==> config.mk <==
export PLATFORM = asap7
export DESIGN_NAME = systolic_mmu_tile
export DESIGN_NICKNAME = d
export VERILOG_FILES = /design/src/rtl/systolic_mmu_tile.sv
export SDC_FILE = /design/constraint.sdc
export NUM_CORES = 2
export LEC_CHECK = 0
export ABC_AREA = 1
export BUFFER_PORTS_ARGS = -buffer_cell BUFx3_ASAP7_75t_R
export CAP_MARGIN = 5
export CORE_MARGIN = 2.5
export CORE_UTILIZATION = 35
export CORNER = BC
export CTS_CLUSTER_DIAMETER = 20
export DETAILED_ROUTE_END_ITERATION = 6
export GPL_TIMING_DRIVEN = 0
export SYNTH_ARGS = -nofsm -noshare
export SYNTH_HDL_FRONTEND = slang
export SYNTH_SLANG_ARGS = --single-unit
==> constraint.sdc <==
# times in ps, capacitances in fF
create_clock -name clk -period 590 [get_ports clk]
set_input_delay 29.5 -clock clk [delete_from_list [all_inputs] [get_ports clk]]
set_output_delay 29.5 -clock clk [all_outputs]
set_load 1 [all_outputs]
==> src/rtl/systolic_mmu_tile.sv <==
// -----------------------------------------------------------------------------
// systolic_mmu_tile
//   ROWS x COLS weight-stationary systolic matrix-multiply tile.
//   A weight matrix is loaded one row per beat. Activation vectors then stream
//   through an input skew, the PE array and an output deskew, so that all COLS
//   dot products of one vector emerge together. In stream mode every vector
//   yields one result beat. In accumulate mode results are summed per column
//   over the job and only the a_last vector yields a beat.
//
// Ports
//   clk, rst            clock (rising edge), asynchronous active-low reset
//   start, i_mode       job start pulse (honoured in IDLE); 0=stream, 1=accumulate
//   busy, done          not-IDLE flag; one-cycle pulse on DRAIN->IDLE
//   w_valid/w_ready     weight row beats, column j = w_data[j*W_W +: W_W]
//   a_valid/a_ready     activation beats, row i = a_data[i*A_W +: A_W], a_last
//   y_valid/y_ready     results, column j = y_data[j*ACC_W +: ACC_W]
//
// Build option
//   SATURATE_EN  defined: PE and accumulator adds saturate to the signed
//                ACC_W range; undefined: all adds wrap modulo 2^ACC_W.
// -----------------------------------------------------------------------------
module systolic_mmu_tile #(
    parameter int ROWS  = 2,
    parameter int COLS  = 2,
    parameter int A_W   = 16,
    parameter int W_W   = 16,
    parameter int ACC_W = 64
) (
    input  logic                  clk,
    input  logic                  rst,
    input  logic                  start,
    input  logic                  i_mode,
    output logic                  busy,
    output logic                  done,
    input  logic                  w_valid,
    output logic                  w_ready,
    input  logic [COLS*W_W-1:0]   w_data,
    input  logic                  a_valid,
    output logic                  a_ready,
    input  logic [ROWS*A_W-1:0]   a_data,
    input  logic                  a_last,
    output logic                  y_valid,
    input  logic                  y_ready,
    output logic [COLS*ACC_W-1:0] y_data
);

    typedef enum logic [1:0] {S_IDLE, S_LOAD_W, S_COMPUTE, S_DRAIN} state_e;

    // Token depth: input register + ROWS+COLS-1 array/deskew stages.
    localparam int D     = ROWS + COLS;
    localparam int CNT_W = (ROWS > 1) ? $clog2(ROWS) : 1;

    state_e                  state_q, state_d;
    logic [CNT_W-1:0]        cnt_q;
    logic                    mode_q;
    logic                    stall, w_hs, a_hs, drain_ok;
    logic [D-1:0]            tok_v_q, tok_l_q;
    logic signed [W_W-1:0]   w_q    [ROWS][COLS];
    logic signed [A_W-1:0]   row_a  [ROWS];
    logic signed [A_W-1:0]   a_in   [ROWS][COLS];
    logic signed [ACC_W-1:0] p_in   [ROWS][COLS];
    logic signed [A_W-1:0]   pe_a_q [ROWS][COLS];
    logic signed [ACC_W-1:0] pe_p_q [ROWS][COLS];
    logic signed [ACC_W-1:0] res    [COLS];
    logic signed [ACC_W-1:0] acc_q  [COLS];
    logic signed [ACC_W-1:0] acc_sum[COLS];
    logic                    y_valid_q;
    logic [COLS*ACC_W-1:0]   y_data_q;

    function automatic logic signed [ACC_W-1:0] add_acc(input logic signed [ACC_W-1:0] x,
                                                        input logic signed [ACC_W-1:0] z);
        logic signed [ACC_W-1:0] s;
        s = x + z;
`ifdef SATURATE_EN
        // Overflow only when both operands share a sign the sum does not.
        if (x[ACC_W-1] == z[ACC_W-1] && s[ACC_W-1] != x[ACC_W-1])
            s = x[ACC_W-1] ? {1'b1, {(ACC_W-1){1'b0}}} : {1'b0, {(ACC_W-1){1'b1}}};
`endif
        return s;
    endfunction

    function automatic logic signed [ACC_W-1:0] mul(input logic signed [A_W-1:0] a,
                                                    input logic signed [W_W-1:0] w);
        logic signed [ACC_W-1:0] ae, we;
        ae = ACC_W'(a);
        we = ACC_W'(w);
        return ae * we;
    endfunction

    // The whole pipe freezes while a presented result is not taken.
    assign stall    = y_valid_q & ~y_ready;
    assign w_hs     = w_valid & w_ready;
    assign a_hs     = a_valid & a_ready;
    assign drain_ok = ~(|tok_v_q) & (~y_valid_q | y_ready);

    // ---------------- control FSM: state register ----------------
    // NOTE: sequential state is always updated with non-blocking assignments.
    always_ff @(posedge clk or negedge rst) begin
        if (!rst) begin
            state_q <= S_IDLE;
            cnt_q   <= '0;
            mode_q  <= 1'b0;
        end else begin
            state_q <= state_d;
            if (state_q == S_IDLE && start) begin
                cnt_q  <= '0;
                mode_q <= i_mode;
            end else if (w_hs) begin
                cnt_q <= cnt_q + 1'b1;
            end
        end
    end

    // ---------------- control FSM: next state ----------------
    // NOTE: every always_comb output gets a default first so no latch is inferred.
    always_comb begin
        state_d = state_q;
        unique case (state_q)
            S_IDLE:    if (start) state_d = S_LOAD_W;
            S_LOAD_W:  if (w_hs && cnt_q == CNT_W'(ROWS-1)) state_d = S_COMPUTE;
            S_COMPUTE: if (a_hs && a_last) state_d = S_DRAIN;
            S_DRAIN:   if (drain_ok) state_d = S_IDLE;
            default:   state_d = S_IDLE;
        endcase
    end

    // ---------------- control FSM: outputs ----------------
    always_comb begin
        busy    = (state_q != S_IDLE);
        w_ready = (state_q == S_LOAD_W);
        a_ready = (state_q == S_COMPUTE) & ~stall;
        done    = (state_q == S_DRAIN) & drain_ok;
    end

    // ---------------- weights ----------------
    // NOTE: array registers are reset explicitly because zeroed weights and pipe contents are part of the reset state.
    always_ff @(posedge clk or negedge rst) begin
        if (!rst) begin
            for (int i = 0; i < ROWS; i++)
                for (int j = 0; j < COLS; j++)
                    w_q[i][j] <= '0;
        end else if (w_hs) begin
            for (int j = 0; j < COLS; j++)
                w_q[cnt_q][j] <= w_data[j*W_W +: W_W];
        end
    end

    // ---------------- token valid/last, aligned with the deskewed output ----------------
    always_ff @(posedge clk or negedge rst) begin
        if (!rst) begin
            tok_v_q <= '0;
            tok_l_q <= '0;
        end else if (!stall) begin
            tok_v_q <= {tok_v_q[D-2:0], a_hs};
            tok_l_q <= {tok_l_q[D-2:0], a_hs & a_last};
        end
    end

    // ---------------- input skew: row i sees its element i cycles later ----------------
    for (genvar i = 0; i < ROWS; i++) begin : g_skew
        logic signed [A_W-1:0] sk_q [i+1];
        always_ff @(posedge clk or negedge rst) begin
            if (!rst) begin
                for (int k = 0; k <= i; k++) sk_q[k] <= '0;
            end else if (!stall) begin
                sk_q[0] <= a_hs ? a_data[i*A_W +: A_W] : '0;
                for (int k = 1; k <= i; k++) sk_q[k] <= sk_q[k-1];
            end
        end
        assign row_a[i] = sk_q[i];
    end

    // ---------------- PE array: activations flow right, psums flow down ----------------
    for (genvar i = 0; i < ROWS; i++) begin : g_row
        for (genvar j = 0; j < COLS; j++) begin : g_col
            if (j == 0) begin : g_a_edge
                assign a_in[i][j] = row_a[i];
            end else begin : g_a_pass
                assign a_in[i][j] = pe_a_q[i][j-1];
            end
            if (i == 0) begin : g_p_edge
                assign p_in[i][j] = '0;
            end else begin : g_p_pass
                assign p_in[i][j] = pe_p_q[i-1][j];
            end
        end
    end

    always_ff @(posedge clk or negedge rst) begin
        if (!rst) begin
            for (int i = 0; i < ROWS; i++)
                for (int j = 0; j < COLS; j++) begin
                    pe_a_q[i][j] <= '0;
                    pe_p_q[i][j] <= '0;
                end
        end else if (!stall) begin
            for (int i = 0; i < ROWS; i++)
                for (int j = 0; j < COLS; j++) begin
                    pe_a_q[i][j] <= a_in[i][j];
                    pe_p_q[i][j] <= add_acc(p_in[i][j], mul(a_in[i][j], w_q[i][j]));
                end
        end
    end

    // ---------------- output deskew: column j delayed COLS-1-j cycles ----------------
    for (genvar j = 0; j < COLS; j++) begin : g_deskew
        localparam int DJ = COLS - 1 - j;
        if (DJ == 0) begin : g_direct
            assign res[j] = pe_p_q[ROWS-1][j];
        end else begin : g_delay
            logic signed [ACC_W-1:0] ds_q [DJ];
            always_ff @(posedge clk or negedge rst) begin
                if (!rst) begin
                    for (int k = 0; k < DJ; k++) ds_q[k] <= '0;
                end else if (!stall) begin
                    ds_q[0] <= pe_p_q[ROWS-1][j];
                    for (int k = 1; k < DJ; k++) ds_q[k] <= ds_q[k-1];
                end
            end
            assign res[j] = ds_q[DJ-1];
        end
        assign acc_sum[j] = add_acc(acc_q[j], res[j]);
    end

    // ---------------- result register and per-column accumulators ----------------
    always_ff @(posedge clk or negedge rst) begin
        if (!rst) begin
            y_valid_q <= 1'b0;
            y_data_q  <= '0;
            for (int j = 0; j < COLS; j++) acc_q[j] <= '0;
        end else begin
            if (!stall) begin
                y_valid_q <= tok_v_q[D-1] & (~mode_q | tok_l_q[D-1]);
                if (tok_v_q[D-1]) begin
                    for (int j = 0; j < COLS; j++) begin
                        if (!mode_q) begin
                            y_data_q[j*ACC_W +: ACC_W] <= res[j];
                        end else if (tok_l_q[D-1]) begin
                            y_data_q[j*ACC_W +: ACC_W] <= acc_sum[j];
                            acc_q[j]                   <= '0;
                        end else begin
                            acc_q[j] <= acc_sum[j];
                        end
                    end
                end
            end
            // A new job always starts from empty accumulators.
            if (state_q == S_IDLE && start)
                for (int j = 0; j < COLS; j++) acc_q[j] <= '0;
        end
    end

    assign y_valid = y_valid_q;
    assign y_data  = y_data_q;

endmodule
==> reports/metrics.csv <==
stage;metric;value;unit
run_status;outcome;finished, violations left;
run_status;violations;max-slew violations, negative setup slack;
floorplan;die_area;3690;sq um
synth;synth.area.top_cells;DFFASRHQNx1, FAx1, NOR2x1;
placed_design;port_buffers;204;
synth;synthFlopType;DFFASRHQNx1;
detailed_routing;num_vias;80100;
cells_and_area;diodes;0;
synth;async_flop_share;100;%
timing;final_hold_viol_count;0;
timing;worst_slew_margin_rel;-8.23;%
grt;use_m3;19.9;%
synth;seq_area_frac_synth;20.1;%
setup_path;critical_path.max_fanout;4;
synth;synth.avg_cell_area;0.117;sq um
grt;busiest_layer;M2;
placed_design;hpwl;24.0;mm
grt;m4_usage;2.12;%
detailed_routing;drc;0;
floorplan;die_w;60.7;um
timing;fin_skew;9.28;ps
timing;period_share;105;%
detailed_routing;viasPerCell;6.91;
cells_and_area;area_growth;16.1;%
setup_path;crit_required;646;ps
cells_and_area;register_area;218;sq um
synth;synth.most_common_cell;INVx1;
timing;timing.fmax;1620;MHz
synth;synth_area;1090;sq um
timing;worstMarginPinSlew;346;ps
placed_design;place_area;1150;sq um
clocking;clkTransAtPathRegs;15;ps
cells_and_area;multiInputGateArea;740;sq um
floorplan;boundaryPins;205;
min_path;hp-class;primary input to register;
floorplan;floorplan.initialDensity;35.3;%
cells_and_area;fin_area;1260;sq um
flow_run;cap_violations;0;
timing;rsz0062_at_grt;yes;
timing;fin_crit;617;ps
synth;syn-instance-count;9276;
setup_path;r2r_cells;27;
clocking;cts_tree;done;
clocking;clock-root-buffer;BUFx16f;
detailed_routing;first_pass_iters;4;
timing;setup_viol;11;
synth;synth_largest_area_cell;DFFASRHQNx1;
setup_path;cp-startpoint;a_in[46];
detailed_routing;wirelength;28.9;mm
floorplan;row_count;205;
grt;grt_pass1_wl;43.1;mm
synth;ys_warn_count;1;
floorplan;coreArea;3080;sq um
synth;synthDistinctLibCells;44;
floorplan;die_y;60.7;um
setup_path;crit_type;register to register;
setup_path;crit-reg2reg-capture;p_in[30];
synth;synth_common_cells;INVx1, NOR2x1, FAx1;
setup_path;startpoint_type;register;
cells_and_area;nFillCells;15000;
cells_and_area;nets;12000;
grt;grt_pass1_vias;73900;
cells_and_area;drive_gt1_share;30.5;%
detailed_routing;wl_per_cell;2.49;um
detailed_routing;first_iter_violations;1617;
clocking;clock_latency;76;ps
clocking;cts_buffer_depth;3;
setup_path;critPathCapture;p_in[30];
grt;grt_overflow;0;
setup_path;timing.rr.start;a_in[46];
setup_path;worstPathArrival;673;ps
clocking;cts_sinks;576;
synth;synth_seq_cells;576;
detailed_routing;antenna_left;0;
grt;track_usage;9.30;%
placed_design;gp_congestion;0.632;
synth;synth_top_area_share;20.1;%
clocking;cts_buffers;35;
timing;finalMaxSlewViolations;58;
grt;m2_usage;21.9;%
timing;worst_slack;-26.7;ps
placed_design;pre_cts_ws;-103;ps
setup_path;rrSetupSlack;-27;ps
setup_path;critPathCaptureType;register;
grt;grt_max_degree;141;
clocking;h-tree-depth;2;
timing;fin_tns_setup;-104;ps
cells by family (layout without fill, tap and decap cells):
logic type	count (synthesis)	count (layout)	synth area share, %
buffers and inverters	2738	3856	12.3
and+or+nand+nor	2500	2500	20.4
AOI/OAI and AO/OA	1584	1584	15.5
adders and majority gates	1049	1049	19.5
xor gates and xnor gates	828	828	12.3
DFF	576	576	20.1
other	1	576	0.00402
final cells by class:
type,count,share of cell area (%)
multi-input combinational,5961,58.7
inverter,2309,8.11
clock inverter,25,0.394
buffer,420,3.59
timing repair buffer,1063,7.27
tap,617,1.43
tie,576,2.00
clock buffer,39,1.23
sequential,576,17.3
state kept, by name, indices dropped and copies added, names as in the netlist:
register               cells
acc_q                    128
y_data                   128
pe_p_q                    66
p_in                      64
w_q                       64
a_in                      48
g_deskew.g_delay.ds_q     33
g_skew.sk_q               32
tok_l_q                    4
tok_v_q                    4
state_q                    2
cnt_q                      1
mode_q                     1
y_valid                    1
cells in the final DEF, fill, tap and decap left out, drive strengths merged:
master,synthesis,layout
INV,2309,2324
BUF,429,1522
NOR2,1417,1417
FA,1016,1016
XOR2,716,716
AO21,677,677
AND2,614,614
DFFASRHQN,576,576
TIEHI,1,576
NAND2,325,325
OAI21,275,275
AOI21,206,206
OA21,134,134
AO32,120,120
XNOR2,112,112
AND3,79,79
OAI22,67,67
AOI22,53,53
OR2,36,36
MAJ,33,33
AO221,17,17
AOI221,16,16
NAND3,11,11
OA211,10,10
CKINVDC,0,10
OR3,8,8
AO22,8,8
NOR3,6,6
AND4,2,2
AND5,1,1
OR4,1,1
AOI211,1,1
per-layer routing:
| layer | wire [um] | up-vias |
|---|---|---|
| M6 | 1 | 0 |
| M4 | 3350 | 310 |
| M1 | - | 28000 |
| M2 | 10200 | 46600 |
| M7 | 0 | - |
| M3 | 14900 | 5210 |
| M5 | 444 | 2 |
metrics by stage:
stage	hold WS, ps	utilization, %	std cells
2_1_floorplan	12.6	-	9851
3_3_place_gp	38.0	37.3	10700
3_5_place_dp	37.5	37.4	10700
4_1_cts	0.103	39.9	11300
5_1_grt	13.2	40.9	11600
6_report	16.7	40.9	11600
how the worst min path moves through the flow:
stage	start	to	slack [ps]	cells past startpoint
after floorplan	rst	a_in[0]	13	0
after global placement	y_data[31]	y_data[31]	38	1
after detailed placement	rst	y_data[114]	38	1
after CTS	w_data[0]	w_q[48]	0.1	6
after global routing	w_data[0]	w_q[48]	13	6
final	w_data[20]	w_q[4]	17	6
worst max-delay path, cell delays in order (launching register included):
cell	delay [ps]
DFFASRHQNx1	43
BUFx6f	16
BUFx6f	15
NOR2x1	12
FAx1	40
BUFx3	19
XOR2x2	26
XOR2x2	27
FAx1	35
INVx1	13
FAx1	33
INVx1	13
FAx1	31
INVx1	15
FAx1	34
BUFx3	20
XOR2x2	29
AND2x2	18
AND2x2	18
INVx1	6
OA21x2	18
INVx2	6
AO21x2	13
AO21x1	17
AOI21x1	9
OA211x2	24
XOR2x2	25
AO21x1	13
timing repair:
item | in CTS | in global routing
hold endpoints to repair | 186 | 0
gates resized for setup | 314 | 295
hold buffers | 341 | 0
setup buffers | 245 | 266
endpoints found under the setup margin | 73 | 57
cloned | 1 | 3
pin swaps | 241 | 427
Power is not shown: default switching activity piles up to over one toggle a cycle in this logic, so the estimate is an artifact.
